<file path="src/rtl/mc_ctrl_pkg.sv">
// mc_ctrl_pkg: state, opcode/funct and control-code definitions shared by the multi-cycle controller
package mc_ctrl_pkg;
    typedef enum logic [3:0] {
        S_IDLE, S_FETCH, S_DECODE, S_MEMADR, S_MEMRD, S_MEMWB, S_MEMWR,
        S_EXEC_R, S_RWB, S_EXEC_I, S_IWB, S_BRANCH, S_JUMP
    } state_t;
    localparam logic [5:0] OP_RTYPE = 6'h00, OP_J = 6'h02, OP_JAL = 6'h03, OP_BEQ = 6'h04,
                           OP_BNE = 6'h05, OP_ADDI = 6'h08, OP_ADDIU = 6'h09, OP_SLTI = 6'h0a,
                           OP_ANDI = 6'h0c, OP_ORI = 6'h0d, OP_XORI = 6'h0e, OP_LUI = 6'h0f,
                           OP_LW = 6'h23, OP_SW = 6'h2b;
    localparam logic [5:0] FN_SLL = 6'h00, FN_SRL = 6'h02, FN_JR = 6'h08, FN_ADD = 6'h20,
                           FN_ADDU = 6'h21, FN_SUB = 6'h22, FN_SUBU = 6'h23, FN_AND = 6'h24,
                           FN_OR = 6'h25, FN_XOR = 6'h26, FN_NOR = 6'h27, FN_SLT = 6'h2a,
                           FN_SLTU = 6'h2b;
    localparam logic [1:0] ALU_ADD = 2'b00, ALU_SUB = 2'b01, ALU_FUNCT = 2'b10, ALU_IMM = 2'b11;
    localparam logic [1:0] PC_ALU = 2'b00, PC_ALUOUT = 2'b01, PC_JUMP = 2'b10, PC_RS = 2'b11;
    localparam logic [1:0] SRCB_B = 2'b00, SRCB_4 = 2'b01, SRCB_IMM = 2'b10, SRCB_IMM4 = 2'b11;
    localparam logic [1:0] DST_RT = 2'b00, DST_RD = 2'b01, DST_R31 = 2'b10;
    localparam logic [1:0] WB_ALU = 2'b00, WB_MDR = 2'b01, WB_PC = 2'b10;

    // S_FETCH doubles as the "unsupported instruction" result
    function automatic state_t decode_next(input logic [5:0] op, input logic [5:0] funct);
        state_t s;
        s = S_FETCH;
        case (op)
            OP_RTYPE:
                case (funct)
                    FN_JR: s = S_JUMP;
                    FN_ADD, FN_ADDU, FN_SUB, FN_SUBU, FN_AND, FN_OR, FN_XOR, FN_NOR,
                    FN_SLT, FN_SLTU, FN_SLL, FN_SRL: s = S_EXEC_R;
                    default: s = S_FETCH;
                endcase
            OP_LW, OP_SW: s = S_MEMADR;
            OP_BEQ, OP_BNE: s = S_BRANCH;
            OP_ADDI, OP_ADDIU, OP_ANDI, OP_ORI, OP_XORI, OP_SLTI, OP_LUI: s = S_EXEC_I;
            OP_J, OP_JAL: s = S_JUMP;
            default: s = S_FETCH;
        endcase
        return s;
    endfunction
endpackage

</file>
<file path="src/rtl/mc_ctrl_if.sv">
// mc_ctrl_if: control bus between the multi-cycle FSM and the datapath/memory port
interface mc_ctrl_if;
    logic [5:0] OpCode;
    logic [5:0] Funct;
    logic       Zero;
    logic       MemReady;
    logic       MemRead;
    logic       MemWrite;
    logic       IorD;
    logic       IRWrite;
    logic       PCWrite;
    logic [1:0] PCSource;
    logic       ALUSrcA;
    logic [1:0] ALUSrcB;
    logic [1:0] ALUOp;
    logic       RegWrite;
    logic [1:0] RegDst;
    logic [1:0] MemtoReg;
    logic       Illegal;
    modport master (
        input  OpCode, Funct, Zero, MemReady,
        output MemRead, MemWrite, IorD, IRWrite, PCWrite, PCSource, ALUSrcA, ALUSrcB,
               ALUOp, RegWrite, RegDst, MemtoReg, Illegal
    );
    modport slave (
        output OpCode, Funct, Zero, MemReady,
        input  MemRead, MemWrite, IorD, IRWrite, PCWrite, PCSource, ALUSrcA, ALUSrcB,
               ALUOp, RegWrite, RegDst, MemtoReg, Illegal
    );
endinterface

</file>
<file path="src/rtl/mc_ctrl_outdec.sv">
// mc_ctrl_outdec: combinational decode of FSM state into every datapath enable and mux select
module mc_ctrl_outdec import mc_ctrl_pkg::*; (
    input  state_t     state,
    input  logic [5:0] op_q,
    input  logic [5:0] funct_q,
    mc_ctrl_if.master  bus
);
    always_comb begin
        bus.MemRead  = 1'b0;
        bus.MemWrite = 1'b0;
        bus.IorD     = 1'b0;
        bus.IRWrite  = 1'b0;
        bus.PCWrite  = 1'b0;
        bus.PCSource = PC_ALU;
        bus.ALUSrcA  = 1'b0;
        bus.ALUSrcB  = SRCB_B;
        bus.ALUOp    = ALU_ADD;
        bus.RegWrite = 1'b0;
        bus.RegDst   = DST_RT;
        bus.MemtoReg = WB_ALU;
        bus.Illegal  = 1'b0;
        case (state)
            S_FETCH: begin
                bus.MemRead = 1'b1;
                bus.IRWrite = bus.MemReady;
                bus.PCWrite = bus.MemReady;
                bus.ALUSrcB = SRCB_4;
            end
            S_DECODE: begin
                bus.ALUSrcB = SRCB_IMM4;
                bus.Illegal = decode_next(bus.OpCode, bus.Funct) == S_FETCH;
            end
            S_MEMADR: begin
                bus.ALUSrcA = 1'b1;
                bus.ALUSrcB = SRCB_IMM;
            end
            S_MEMRD: begin
                bus.MemRead = 1'b1;
                bus.IorD    = 1'b1;
            end
            S_MEMWB: begin
                bus.RegWrite = 1'b1;
                bus.MemtoReg = WB_MDR;
            end
            S_MEMWR: begin
                bus.MemWrite = 1'b1;
                bus.IorD     = 1'b1;
            end
            S_EXEC_R: begin
                bus.ALUSrcA = 1'b1;
                bus.ALUOp   = ALU_FUNCT;
            end
            S_RWB: begin
                bus.RegWrite = 1'b1;
                bus.RegDst   = DST_RD;
            end
            S_EXEC_I: begin
                bus.ALUSrcA = 1'b1;
                bus.ALUSrcB = SRCB_IMM;
                bus.ALUOp   = ALU_IMM;
            end
            S_IWB: bus.RegWrite = 1'b1;
            S_BRANCH: begin
                bus.ALUSrcA  = 1'b1;
                bus.ALUOp    = ALU_SUB;
                bus.PCSource = PC_ALUOUT;
                bus.PCWrite  = (op_q == OP_BEQ && bus.Zero) || (op_q == OP_BNE && !bus.Zero);
            end
            S_JUMP: begin
                bus.PCWrite  = 1'b1;
                bus.PCSource = (op_q == OP_RTYPE && funct_q == FN_JR) ? PC_RS : PC_JUMP;
                bus.RegWrite = op_q == OP_JAL;
                bus.RegDst   = op_q == OP_JAL ? DST_R31 : DST_RT;
                bus.MemtoReg = op_q == OP_JAL ? WB_PC : WB_ALU;
            end
            default: ;
        endcase
    end
endmodule

</file>
<file path="src/rtl/mc_ctrl.sv">
// mc_ctrl: multi-cycle MIPS32 control FSM with opcode latch and retired-instruction counter
module mc_ctrl import mc_ctrl_pkg::*; #(
    parameter int RETIRE_W = 32
) (
    input  logic                Clk,
    input  logic                Rst_n,
    mc_ctrl_if.master           bus,
    output logic [RETIRE_W-1:0] RetireCnt
);
    state_t     state, next;
    logic [5:0] op_q, funct_q;
    logic       retire;

    always_comb begin
        next = S_FETCH;
        case (state)
            S_FETCH:  next = bus.MemReady ? S_DECODE : S_FETCH;
            S_DECODE: next = decode_next(bus.OpCode, bus.Funct);
            S_MEMADR: next = op_q == OP_SW ? S_MEMWR : S_MEMRD;
            S_MEMRD:  next = bus.MemReady ? S_MEMWB : S_MEMRD;
            S_MEMWR:  next = bus.MemReady ? S_FETCH : S_MEMWR;
            S_EXEC_R: next = S_RWB;
            S_EXEC_I: next = S_IWB;
            default:  next = S_FETCH;
        endcase
    end

    // Illegal instructions return to FETCH from DECODE and are deliberately not counted
    assign retire = next == S_FETCH &&
                    (state inside {S_MEMWB, S_MEMWR, S_RWB, S_IWB, S_BRANCH, S_JUMP});

    always_ff @(posedge Clk) begin
        if (!Rst_n) begin
            state     <= S_IDLE;
            RetireCnt <= '0;
            op_q      <= '0;
            funct_q   <= '0;
        end else begin
            state <= next;
            if (retire) RetireCnt <= RetireCnt + RETIRE_W'(1);
            if (state == S_DECODE) begin
                op_q    <= bus.OpCode;
                funct_q <= bus.Funct;
            end
        end
    end

    mc_ctrl_outdec u_outdec (
        .state   (state),
        .op_q    (op_q),
        .funct_q (funct_q),
        .bus     (bus)
    );
endmodule

</file>
<file path="src/flat_wrapper.sv">
// flat-port wrapper written by rule: the top's interface ports become plain ports
module mc_ctrl_flat import mc_ctrl_pkg::*;
#(
    parameter int RETIRE_W = 32
)
  (Clk, Rst_n, RetireCnt, bus_OpCode, bus_Funct, bus_Zero, bus_MemReady, bus_MemRead, bus_MemWrite, bus_IorD, bus_IRWrite, bus_PCWrite, bus_PCSource, bus_ALUSrcA, bus_ALUSrcB, bus_ALUOp, bus_RegWrite, bus_RegDst, bus_MemtoReg, bus_Illegal);
  mc_ctrl_if bus_i ();
  input  logic Clk;
  input  logic Rst_n;
  output logic [RETIRE_W-1:0] RetireCnt;
  input wire logic [$bits(bus_i.OpCode)-1:0] bus_OpCode;
  input wire logic [$bits(bus_i.Funct)-1:0] bus_Funct;
  input wire logic [$bits(bus_i.Zero)-1:0] bus_Zero;
  input wire logic [$bits(bus_i.MemReady)-1:0] bus_MemReady;
  output wire logic [$bits(bus_i.MemRead)-1:0] bus_MemRead;
  output wire logic [$bits(bus_i.MemWrite)-1:0] bus_MemWrite;
  output wire logic [$bits(bus_i.IorD)-1:0] bus_IorD;
  output wire logic [$bits(bus_i.IRWrite)-1:0] bus_IRWrite;
  output wire logic [$bits(bus_i.PCWrite)-1:0] bus_PCWrite;
  output wire logic [$bits(bus_i.PCSource)-1:0] bus_PCSource;
  output wire logic [$bits(bus_i.ALUSrcA)-1:0] bus_ALUSrcA;
  output wire logic [$bits(bus_i.ALUSrcB)-1:0] bus_ALUSrcB;
  output wire logic [$bits(bus_i.ALUOp)-1:0] bus_ALUOp;
  output wire logic [$bits(bus_i.RegWrite)-1:0] bus_RegWrite;
  output wire logic [$bits(bus_i.RegDst)-1:0] bus_RegDst;
  output wire logic [$bits(bus_i.MemtoReg)-1:0] bus_MemtoReg;
  output wire logic [$bits(bus_i.Illegal)-1:0] bus_Illegal;
  assign bus_i.OpCode = bus_OpCode;
  assign bus_i.Funct = bus_Funct;
  assign bus_i.Zero = bus_Zero;
  assign bus_i.MemReady = bus_MemReady;
  assign bus_MemRead = bus_i.MemRead;
  assign bus_MemWrite = bus_i.MemWrite;
  assign bus_IorD = bus_i.IorD;
  assign bus_IRWrite = bus_i.IRWrite;
  assign bus_PCWrite = bus_i.PCWrite;
  assign bus_PCSource = bus_i.PCSource;
  assign bus_ALUSrcA = bus_i.ALUSrcA;
  assign bus_ALUSrcB = bus_i.ALUSrcB;
  assign bus_ALUOp = bus_i.ALUOp;
  assign bus_RegWrite = bus_i.RegWrite;
  assign bus_RegDst = bus_i.RegDst;
  assign bus_MemtoReg = bus_i.MemtoReg;
  assign bus_Illegal = bus_i.Illegal;
  mc_ctrl #(.RETIRE_W(RETIRE_W)) u_core (.Clk(Clk), .Rst_n(Rst_n), .bus(bus_i), .RetireCnt(RetireCnt));
endmodule
</file>
<file path="config.mk">
export PLATFORM = ihp-sg13g2
export DESIGN_NAME = mc_ctrl_flat
export DESIGN_NICKNAME = d
export VERILOG_FILES = /design/src/rtl/mc_ctrl_pkg.sv /design/src/rtl/mc_ctrl_if.sv /design/src/rtl/mc_ctrl_outdec.sv /design/src/rtl/mc_ctrl.sv /design/src/flat_wrapper.sv
export SDC_FILE = /design/constraint.sdc
export NUM_CORES = 1
export LEC_CHECK = 0
export ABC_CLOCK_PERIOD_IN_PS = 2150
export BUFFER_PORTS_ARGS = -buffer_cell sg13g2_buf_2
export CAP_MARGIN = 25
export CORE_ASPECT_RATIO = 1.4
export CORE_MARGIN = 20
export CORE_UTILIZATION = 62
export DETAILED_ROUTE_END_ITERATION = 16
export HOLD_SLACK_MARGIN = 0.03
export MAX_ROUTING_LAYER = Metal4
export PLACE_DENSITY = 0.89
export SETUP_SLACK_MARGIN = 0.1
export SLEW_MARGIN = 20
export SYNTH_ARGS = -nofsm -noshare
export SYNTH_HDL_FRONTEND = slang
export SYNTH_HIERARCHICAL = 1
export SYNTH_SLANG_ARGS = --single-unit
</file>
<file path="constraint.sdc">
create_clock -name Clk -period 2.15 [get_ports Clk]
set_input_delay 0.43 -clock Clk [delete_from_list [all_inputs] [get_ports Clk]]
set_output_delay 0.43 -clock Clk [all_outputs]
set_load 0.02 [all_outputs]
</file>
==> flow_metrics.env, run 1 <==
export IMPL_cts_root_buffer="sg13g2_buf_4"
export IMPL_maximum_net_fanout_on_the_critical_path=7
export IMPL_cpPeakStageDelay_ns=0.22
export IMPL_placement_io_buffers=65
export IMPL_timing_critical_path_buf_inv=3
export IMPL_hold_violations=0
export IMPL_fin_total_pwr_mw=1.686
export IMPL_die_height_um=155.8
export IMPL_finalCritPeriodShare_pct=81.60
export IMPL_synth_cells=386
export IMPL_gp_congestion=0.6721
export IMPL_grt_pass1_vias=2928
export IMPL_synthesis_area_um2=5939
export IMPL_post_cts_resized_instances=0
export IMPL_yosys_area_share_simple_pct=34.53
export IMPL_critical_path_class="register to primary output"
export IMPL_grt_start_max_net_pins=9
export IMPL_fmaxAchievable_ghz=0.5700
export IMPL_pins_over_their_fanout_limit=0
export IMPL_finalNetCount=535
export IMPL_ir_worst_vdd_v=0.002185
export IMPL_boundaryPins=66
export IMPL_dp_cells=508
export IMPL_holdBufCountCts=0
export IMPL_grt_remaining_overflow=0
export IMPL_globalRouteTotalUtil_pct=11.61
export IMPL_routed_via_density=5.691
export IMPL_crit_top_cell="sg13g2_buf_1"
export IMPL_antenna_violations_before_repair=0
export IMPL_die_wd_um=122.7
export IMPL_utilization_pct=77.46
export IMPL_syn_to_final_growth_pct=17.35
export IMPL_worst_clock_skew_ns=0.006791
export IMPL_ys_ff_latch=48
export IMPL_synth_seq_area_share_pct=39.60
export IMPL_final_cell_count_no_fill=517
export IMPL_drt_total_wl_um=11070
export IMPL_detail_route_drc_violations=0
export IMPL_path_clk_slew_ns=0.04
export IMPL_synthDistinctLibCells=35
export IMPL_clock_sinks=48
export IMPL_critical_path_required_ns=1.72
export IMPL_setup_viol_count_final=0
export IMPL_total_leakage_power_nw=164.1
export IMPL_outcome="completed"
export IMPL_via_count=2942
export IMPL_clkLatencyLatePin_ns=0.23
export IMPL_clock_tree_from_tritoncts="done"
export IMPL_effective_utilization_at_floorplan_pct=66.00
export IMPL_detailed_place_hpwl_um=8875
export IMPL_yosys_mux_area_fraction_pct=11.00
export IMPL_cts_post_setup_buffers_inserted=0
export IMPL_grt_first_pass_wirelength_um=18220
export IMPL_detailedRoute_firstIterationViolations=192
export IMPL_report_final_slew_viol_count=0
export IMPL_combinational_family_with_the_most_area_after_synthesis="simple AND/OR/NAND/NOR gates"
export IMPL_row_count=29
export IMPL_path_delay_family="buffers and inverters"
export IMPL_setup_total_negative_slack_ns=0
export IMPL_well_tap_count=0
export IMPL_insertedDiodeCount=0
export IMPL_worst_pin_slew_ns=0.3355
export IMPL_post_synthesis_compound_gate_area_fraction_pct=7.057
export IMPL_synth_warning_count=5
export IMPL_critPathArrivalTime_ns=1.32
export IMPL_antenna_violating_nets_post_route=0
export IMPL_core_area_um2=8998
export IMPL_detailedRoute_firstPassIterationCount=4
export IMPL_drv_cap=0
export IMPL_layout_min_cycle_time_ns=1.754
export IMPL_power_density_nw_per_um2=242.0
export IMPL_slew_headroom_pct=86.62
export IMPL_cp_slowest_cell="sg13g2_dfrbpq_1"
export IMPL_clock_tree_buffer_depth=2
export IMPL_worstPathCellList="buf_1 -> buf_1 -> nand2b_2 -> nor3_2 -> nand3_1 -> o21ai_1 -> buf_2"
export IMPL_route_detailed_wl_per_inst_um=21.40
export IMPL_post_syn_area_per_cell_um2=15.38
export IMPL_rsz0062_at_grt="no"
export IMPL_cts_inserted_buffers=9
export IMPL_timing_critical_path_from_type="register"
export IMPL_worst_min_delay_path_class="register to register"
export IMPL_critPathCaptureType="primary output"
export IMPL_die_area_um2=19120
export IMPL_synthXorXnorAreaFrac_pct=0.9777
export IMPL_cts_htree_levels=3
export IMPL_drive_above_1_share_pct=17.79
layout by cell type, fill, tap and decap left out, drive strengths merged:
cell	Yosys	layout
nand4	13	13
buf	23	107
nand2b	13	13
tiehi	1	48
a21oi	25	25
or2	5	5
nor2	39	39
nand3	12	12
o21ai	17	17
a22oi	1	1
nor4	15	15
a221oi	1	1
mux2	36	36
xor2	2	2
xnor2	2	2
nor3	22	22
dfrbpq	48	48
inv	22	22
and2	44	44
a21o	1	1
nand3b	4	4
nand2	15	15
or3	9	9
and3	2	2
nor2b	5	5
and4	7	7
or4	2	2
worst register-to-register path, stage delays in order, from the launching register on:
cell and delay [ns]:
sg13g2_dfrbpq_1 0.20, sg13g2_buf_1 0.17, sg13g2_nand2b_1 0.11, sg13g2_a21oi_1 0.08, sg13g2_a21oi_1 0.29, sg13g2_buf_4 0.23, sg13g2_buf_1 0.17, sg13g2_nor3_1 0.09
sg13g2_mux2_1 0.14
final cells by class:
cell class | count | area [um^2]
multi-input cells | 292 | 3181
clock buffers | 9 | 130.6
inverters | 22 | 119.8
flip-flops and latches | 48 | 2351
repair buffers | 98 | 838.3
tie cells | 48 | 348.4
fillers | 398 | 2029
path summary, 6_finish.rpt:
kind	cells past startpoint	startpoint	slack (ns)	endpoint
hold / removal	2	u_core/RetireCnt[2]	0.35	u_core/RetireCnt[2]
hold reg to reg	2	u_core/RetireCnt[2]	0.35	u_core/RetireCnt[2]
setup / recovery	7	u_core/state[3]	0.40	bus_PCSource[0]
setup reg to reg	8	u_core/state[0]	0.56	u_core/RetireCnt[25]
state kept, by name (all words and copies together), names as in the netlist:
signal and count:
u_core/op_q 6, u_core/state 4, u_core/funct_q 6, u_core/RetireCnt 32
cell families (layout without fill, tap and decap cells):
kind of cell | count (synthesis) | after routing
AOI/OAI and AO/OA | 45 | 45
xor gates and xnor gates | 4 | 4
buffers and inverters | 45 | 129
DFF | 48 | 48
muxes | 36 | 36
other | 1 | 48
and+or+nand+nor | 207 | 207
stage by stage:
step                cell area, um^2  worst slack [ns]  hold slack, ns
floorplan                      6280            0.6059          0.3330
global placement               6838            0.4927          0.3194
detailed placement             6838            0.4873          0.3292
CTS                            6969            0.4045          0.3432
global route                   6969            0.2345          0.3750
finish                         6969            0.3956          0.3479
where the power goes:
part           internal, mW  switching (mW)  total, mW
Sequential             1.22         0.00514       1.22
Clock                 0.154           0.182      0.336
Combinational        0.0507          0.0796      0.130
cell usage after synthesis (all sizes together):
master	n	area share, %
a22oi	1	0.18
or2	5	0.76
nor3	22	4.5
nor2b	5	0.76
nor2	39	4.8
and3	2	0.43
tiehi	1	0.12
buf	23	4.7
nand2	15	1.8
o21ai	17	2.6
or4	2	0.49
nand2b	13	2.1
a21o	1	0.21
mux2	36	11
or3	9	2.0
nand3	12	1.8
xor2	2	0.49
and2	44	6.7
nor4	15	3.5
xnor2	2	0.49
nand3b	4	0.86
nand4	13	2.4
a221oi	1	0.24
and4	7	1.7
dfrbpq	48	40
a21oi	25	3.8
inv	22	2.0
metal layers:
metal | global-route usage, % | vias to the layer above | routed length, um
Metal2 | 23.89 | 1278 | 6261
Metal5 | - | - | 0
Metal4 | 0 | 0 | 362
Metal3 | 11.12 | 71 | 4441
Metal1 | - | 1593 | -
Note: power is estimated with default switching activity, not from simulation.
==> run 2, diff against run 1 <==
--- a/config.mk
+++ b/config.mk
@@ -5,16 +5,16 @@
 export SDC_FILE = /design/constraint.sdc
 export NUM_CORES = 1
 export LEC_CHECK = 0
-export ABC_CLOCK_PERIOD_IN_PS = 2150
+export ABC_CLOCK_PERIOD_IN_PS = 1500
 export BUFFER_PORTS_ARGS = -buffer_cell sg13g2_buf_2
 export CAP_MARGIN = 25
 export CORE_ASPECT_RATIO = 1.4
 export CORE_MARGIN = 20
-export CORE_UTILIZATION = 62
+export CORE_UTILIZATION = 52
 export DETAILED_ROUTE_END_ITERATION = 16
 export HOLD_SLACK_MARGIN = 0.03
 export MAX_ROUTING_LAYER = Metal4
-export PLACE_DENSITY = 0.89
+export PLACE_DENSITY = 0.8
 export SETUP_SLACK_MARGIN = 0.1
 export SLEW_MARGIN = 20
 export SYNTH_ARGS = -nofsm -noshare
==> constraint.sdc (replaced) <==
create_clock -name Clk -period 1.5 [get_ports Clk]
set_input_delay 0.3 -clock Clk [delete_from_list [all_inputs] [get_ports Clk]]
set_output_delay 0.3 -clock Clk [all_outputs]
set_load 0.02 [all_outputs]
==> flow_metrics.env, run 2 (synthesized netlist as in run 1, its figures left out) <==
export IMPL_worst_pin_slew_ns=0.2759
export IMPL_reg_top3="u_core/RetireCnt: 32 flops, u_core/funct_q: 6 flops, u_core/op_q: 6 flops"
export IMPL_rsz0062_at_grt="yes"
export IMPL_detailedRoute_firstPassIterationCount=4
export IMPL_power_frac_seq_pct=71.5
export IMPL_finalNetCount=556
export IMPL_grt_first_pass_wirelength_um=18970
export IMPL_fmaxAchievable_ghz=0.6960
export IMPL_well_tap_count=0
export IMPL_setup_total_negative_slack_ns=0
export IMPL_grt_pass1_vias=3009
export IMPL_outcome="completed"
export IMPL_path_clk_slew_ns=0.05
export IMPL_die_wd_um=130.3
export IMPL_globalRouteTotalUtil_pct=10.49
export IMPL_via_count=3062
export IMPL_hold_violations=0
export IMPL_effective_utilization_at_floorplan_pct=54.70
export IMPL_cts_inserted_buffers=9
export IMPL_cts_root_buffer="sg13g2_buf_4"
export IMPL_clock_tree_buffer_depth=2
export IMPL_row_count=32
export IMPL_top_register_by_number_of_flip_flops="u_core/RetireCnt"
export IMPL_route_metal4_wl_um=366
export IMPL_drive_above_1_share_pct=24.16
export IMPL_holdBufCountCts=0
export IMPL_worst_min_delay_path_class="register to register"
export IMPL_final_cell_count_no_fill=538
export IMPL_detail_route_drc_violations=0
export IMPL_routed_via_density=5.691
export IMPL_multiInputGateArea_um2=3271
export IMPL_die_area_um2=21690
export IMPL_layout_commonest_cell="sg13g2_buf_2"
export IMPL_wl_metal2_um=7045
export IMPL_placement_io_buffers=65
export IMPL_ir_worst_vdd_v=0.003799
export IMPL_worst_clock_skew_ns=0.006365
export IMPL_maximum_net_fanout_on_the_critical_path=6
export IMPL_drv_cap=0
export IMPL_die_height_um=166.4
export IMPL_power_density_nw_per_um2=333.0
export IMPL_finalCritPeriodShare_pct=95.79
export IMPL_critical_path_class="register to primary output"
export IMPL_critPathArrivalTime_ns=1.14
export IMPL_p_switching_mw=0.3949
export IMPL_insertedDiodeCount=0
export IMPL_total_leakage_power_nw=251.1
export IMPL_cts_htree_levels=3
export IMPL_setup_viol_count_final=0
export IMPL_metal3RoutedLength_um=4646
export IMPL_placed_cell_area_um2=6902
export IMPL_dp_cells=513
export IMPL_core_area_um2=10860
export IMPL_whs_ns=0.3331
export IMPL_grt_start_max_net_pins=9
export IMPL_power_share_clock_pct=19.8
export IMPL_route_detailed_wl_per_inst_um=22.41
export IMPL_detailedRoute_firstIterationViolations=183
export IMPL_syn_to_final_growth_pct=23.89
export IMPL_area_sequential_um2=2366
export IMPL_drt_total_wl_um=12060
export IMPL_timing_critical_path_from_type="register"
export IMPL_antenna_violating_nets_post_route=0
export IMPL_layout_min_cycle_time_ns=1.437
export IMPL_pins_over_their_fanout_limit=0
export IMPL_p_int_mw=2.055
export IMPL_combPwrFrac_pct=8.7
export IMPL_postLayoutCellArea_um2=7357
export IMPL_antenna_violations_before_repair=0
export IMPL_clkLatencyLatePin_ns=0.23
export IMPL_grt_remaining_overflow=0
export IMPL_slew_headroom_pct=88.99
export IMPL_sw_frac_of_total_pct=16.11
export IMPL_detailed_place_hpwl_um=9219
export IMPL_largest_register_ffs=32
export IMPL_boundaryPins=66
export IMPL_layout_common_cells="sg13g2_buf_2 (72), sg13g2_tiehi (48), sg13g2_and2_1 (44)"
export IMPL_clock_tree_from_tritoncts="done"
export IMPL_report_final_slew_viol_count=0
export IMPL_layout_filler_cells=574
export IMPL_gp_congestion=0.6609
export IMPL_critPathCaptureType="primary output"
export IMPL_critical_path_required_ns=1.20
export IMPL_clock_sinks=48
[run 2: worst paths after layout]
check | end | slack, ns | cells past startpoint | startpoint
max | bus_PCWrite | 0.06 | 6 | u_core/state[2]
min reg2reg | u_core/RetireCnt[8] | 0.33 | 2 | u_core/RetireCnt[8]
max reg2reg | u_core/RetireCnt[6] | 0.17 | 8 | u_core/state[0]
min | u_core/RetireCnt[8] | 0.33 | 2 | u_core/RetireCnt[8]
[run 2: final cells by class]
cell class                      instances  area share (%)
Tie cell                               48           4.735
Clock buffer                            9           1.776
Sequential cell                        48           32.16
Timing Repair Buffer                  119           15.22
Multi-Input combinational cell        292           44.46
Inverter                               22           1.652
[run 2: worst max-delay path: stages (launching register included)]
cell,delay [ns]
sg13g2_dfrbpq_2,0.20
sg13g2_buf_8,0.08
sg13g2_nor2b_1,0.08
sg13g2_nand3_1,0.19
sg13g2_nor4_2,0.13
sg13g2_or3_2,0.13
sg13g2_buf_2,0.10
[run 2: timing repair]
item | in CTS | in global routing
resized for setup | 16 | 20
endpoints found under the hold margin | 0 | 0
endpoints found under the setup margin | 22 | 28
pin swaps | 5 | 9
setup buffers | 8 | 8
[run 2: metal layers]
metal   global-route usage (%)  vias to the layer above  part of all wire, %
Metal1                       -                     1636                    -
Metal2                   21.70                     1359                   58
Metal3                   9.965                       67                   39
Metal4                       0                        0                  3.0
Metal5                       -                        -                    0
[run 2: power by group through the flow]
| stage | registers, mW | logic [mW] | clock network (mW) |
|---|---|---|---|
| floorplan | 1.77 | 0.125 | 0 |
| global placement | 1.77 | 0.182 | 0 |
| detailed placement | 1.77 | 0.188 | 0 |
| CTS | 1.75 | 0.202 | 0.501 |
| global route | 1.75 | 0.235 | 0.549 |
| finish | 1.75 | 0.214 | 0.485 |
[run 2: stage by stage]
stage	util (%)	setup WS (ns)	power [mW]
floorplan	-	0.1561	1.897
global placement	63.57	0.09606	1.954
detailed placement	63.57	0.02469	1.960
CTS	66.18	0.08558	2.453
global route	67.76	0.01761	2.533
finish	67.76	0.06311	2.450
==> run 3, diff against run 2 <==
--- a/config.mk
+++ b/config.mk
@@ -8,13 +8,13 @@
 export ABC_CLOCK_PERIOD_IN_PS = 1500
 export BUFFER_PORTS_ARGS = -buffer_cell sg13g2_buf_2
 export CAP_MARGIN = 25
-export CORE_ASPECT_RATIO = 1.4
+export CORE_ASPECT_RATIO = 0.8
 export CORE_MARGIN = 20
 export CORE_UTILIZATION = 52
 export DETAILED_ROUTE_END_ITERATION = 16
 export HOLD_SLACK_MARGIN = 0.03
 export MAX_ROUTING_LAYER = Metal4
-export PLACE_DENSITY = 0.8
+export PLACE_DENSITY = 0.79
 export SETUP_SLACK_MARGIN = 0.1
 export SLEW_MARGIN = 20
 export SYNTH_ARGS = -nofsm -noshare
==> flow_metrics.env, run 3 (synthesized netlist as in run 1, its figures left out) <==
export IMPL_dp_cells=512
export IMPL_critical_path_class="register to primary output"
export IMPL_path_clk_slew_ns=0.05
export IMPL_via_count=3106
export IMPL_layout_commonest_cell="sg13g2_buf_2"
export IMPL_holdBufCountCts=0
export IMPL_placement_io_buffers=65
export IMPL_pins_over_their_fanout_limit=0
export IMPL_die_area_um2=21620
export IMPL_min_to="u_core/RetireCnt[8]"
export IMPL_core_area_um2=10800
export IMPL_largest_register_ffs=32
export IMPL_wl_metal2_um=6559
export IMPL_worst_pin_slew_ns=0.3331
export IMPL_critPathArrivalTime_ns=1.13
export IMPL_row_count=24
export IMPL_path_delay_family="simple AND/OR/NAND/NOR gates"
export IMPL_clkLatencyLatePin_ns=0.23
export IMPL_timing_reg2reg_worst_path_depth=9
export IMPL_total_leakage_power_nw=252.7
export IMPL_cpPeakStageDelay_ns=0.25
export IMPL_detailedRoute_firstIterationViolations=200
export IMPL_dpl_worst_slack_ns=0.09242
export IMPL_worst_min_delay_path_class="register to register"
export IMPL_whs_ns=0.3386
export IMPL_effective_utilization_at_floorplan_pct=54.99
export IMPL_globalRouteTotalUtil_pct=10.50
export IMPL_detailed_place_hpwl_um=9286
export IMPL_routed_via_density=5.773
export IMPL_drt_total_wl_um=11990
export IMPL_setup_viol_count_final=0
export IMPL_gp_congestion=0.6375
export IMPL_finalCritPeriodShare_pct=95.26
export IMPL_postLayoutSetupSlackWorst_ns=0.07112
export IMPL_worstPathCellList="xor2_1 -> nand2_1 -> nor4_2 -> or3_2 -> buf_2"
export IMPL_finalNetCount=556
export IMPL_clock_tree_from_tritoncts="done"
export IMPL_maximum_net_fanout_on_the_critical_path=5
export IMPL_timing_critical_path_from_type="register"
export IMPL_cts_htree_levels=3
export IMPL_rsz0062_at_grt="yes"
export IMPL_detail_route_drc_violations=0
export IMPL_worst_clock_skew_ns=0.005671
export IMPL_syn_to_final_growth_pct=23.34
export IMPL_die_wd_um=159.5
export IMPL_route_detailed_wl_per_inst_um=22.28
export IMPL_hold_violations=0
export IMPL_outcome="completed"
export IMPL_well_tap_count=0
export IMPL_boundaryPins=66
export IMPL_ir_worst_vdd_v=0.004110
export IMPL_detailedRoute_firstPassIterationCount=4
export IMPL_layout_common_cells="sg13g2_buf_2 (75), sg13g2_tiehi (48), sg13g2_and2_1 (44)"
export IMPL_r2r_setup_slack_ns=0.14
export IMPL_layout_min_cycle_time_ns=1.429
export IMPL_drv_cap=0
export IMPL_grt_first_pass_wirelength_um=18840
export IMPL_clock_sinks=48
export IMPL_r2r_end="u_core/RetireCnt[11]"
export IMPL_worstReg2RegStart="u_core/state[3]"
export IMPL_slew_headroom_pct=86.71
export IMPL_cp_slowest_cell="sg13g2_dfrbpq_1"
export IMPL_final_cell_count_no_fill=538
export IMPL_fmaxAchievable_ghz=0.6999
export IMPL_cts_inserted_buffers=9
export IMPL_grt_remaining_overflow=0
export IMPL_insertedDiodeCount=0
export IMPL_antenna_violations_before_repair=0
export IMPL_reg_top3="u_core/RetireCnt: 32 flops, u_core/funct_q: 6 flops, u_core/op_q: 6 flops"
export IMPL_report_final_slew_viol_count=0
export IMPL_critPathCaptureType="primary output"
export IMPL_clock_tree_buffer_depth=2
export IMPL_cts_root_buffer="sg13g2_buf_4"
export IMPL_hold_path_cells=2
export IMPL_die_height_um=135.6
export IMPL_antenna_violating_nets_post_route=0
export IMPL_route_metal4_wl_um=442
export IMPL_drive_above_1_share_pct=23.61
export IMPL_timing_critical_path_buf_inv=1
export IMPL_critical_path_required_ns=1.20
export IMPL_top_register_by_number_of_flip_flops="u_core/RetireCnt"
export IMPL_grt_pass1_vias=3092
export IMPL_power_density_nw_per_um2=334.7
export IMPL_timing_hold_worst_start="u_core/RetireCnt[8]"
export IMPL_metal3RoutedLength_um=4987
export IMPL_grt_start_max_net_pins=9
run 3: power by group:
group / switching [mW] / internal [mW]
Clock: 0.274 / 0.221
Combinational: 0.122 / 0.0838
Sequential: 0.00749 / 1.74
run 3: layout make-up:
class	count	area [um^2]
Multi-Input combinational cell	292	3251
Clock buffer	9	130.6
Tie cell	48	348.4
Fill cell	543	3475
Inverter	22	125.2
Timing Repair Buffer	119	1109
Sequential cell	48	2361
run 3: worst register-to-register path, delay by kind of cell (launching register included):
| family | cells | stage delay (ns) |
|---|---|---|
| simple gates | 2 | 0.27 |
| flops | 1 | 0.21 |
| compound gates | 3 | 0.26 |
| buf+inv | 4 | 0.49 |
run 3: routing by layer:
layer / part of all wire, % / GRT usage, %
Metal2: 55 / 19.99
Metal3: 42 / 11.22
Metal4: 3.7 / 0.02189
Metal5: 0 / -
run 3: worst max-delay path by stage:
stage                              from                   end  slack (ns)  cells after the start
floorplan               u_core/state[0]         bus_RegDst[1]        0.16                      6
global placement           bus_MemReady  u_core/RetireCnt[30]        0.15                      8
detailed placement  u_core/RetireCnt[6]  u_core/RetireCnt[16]        0.09                      6
CTS                      u_core/op_q[1]       bus_PCSource[0]         0.1                      4
global route             u_core/op_q[0]           bus_PCWrite       -0.02                      5
finish                   u_core/op_q[0]           bus_PCWrite        0.07                      5
run 3: stage by stage:
stage	power, mW	TNS (ns)	util [%]	instance area, um^2
after detailed placement	1.960	0	63.79	6889
after global placement	1.954	0	63.79	6889
after global routing	2.524	-0.02185	67.83	7325
final	2.452	0	67.83	7325
after CTS	2.459	0	65.91	7118
after floorplan	1.897	0	-	6283
run 3: timing repair:
item	in CTS	in global routing
pin swaps	5	9
resized for setup	16	21
setup buffers	6	11
endpoints found under the setup margin	15	29
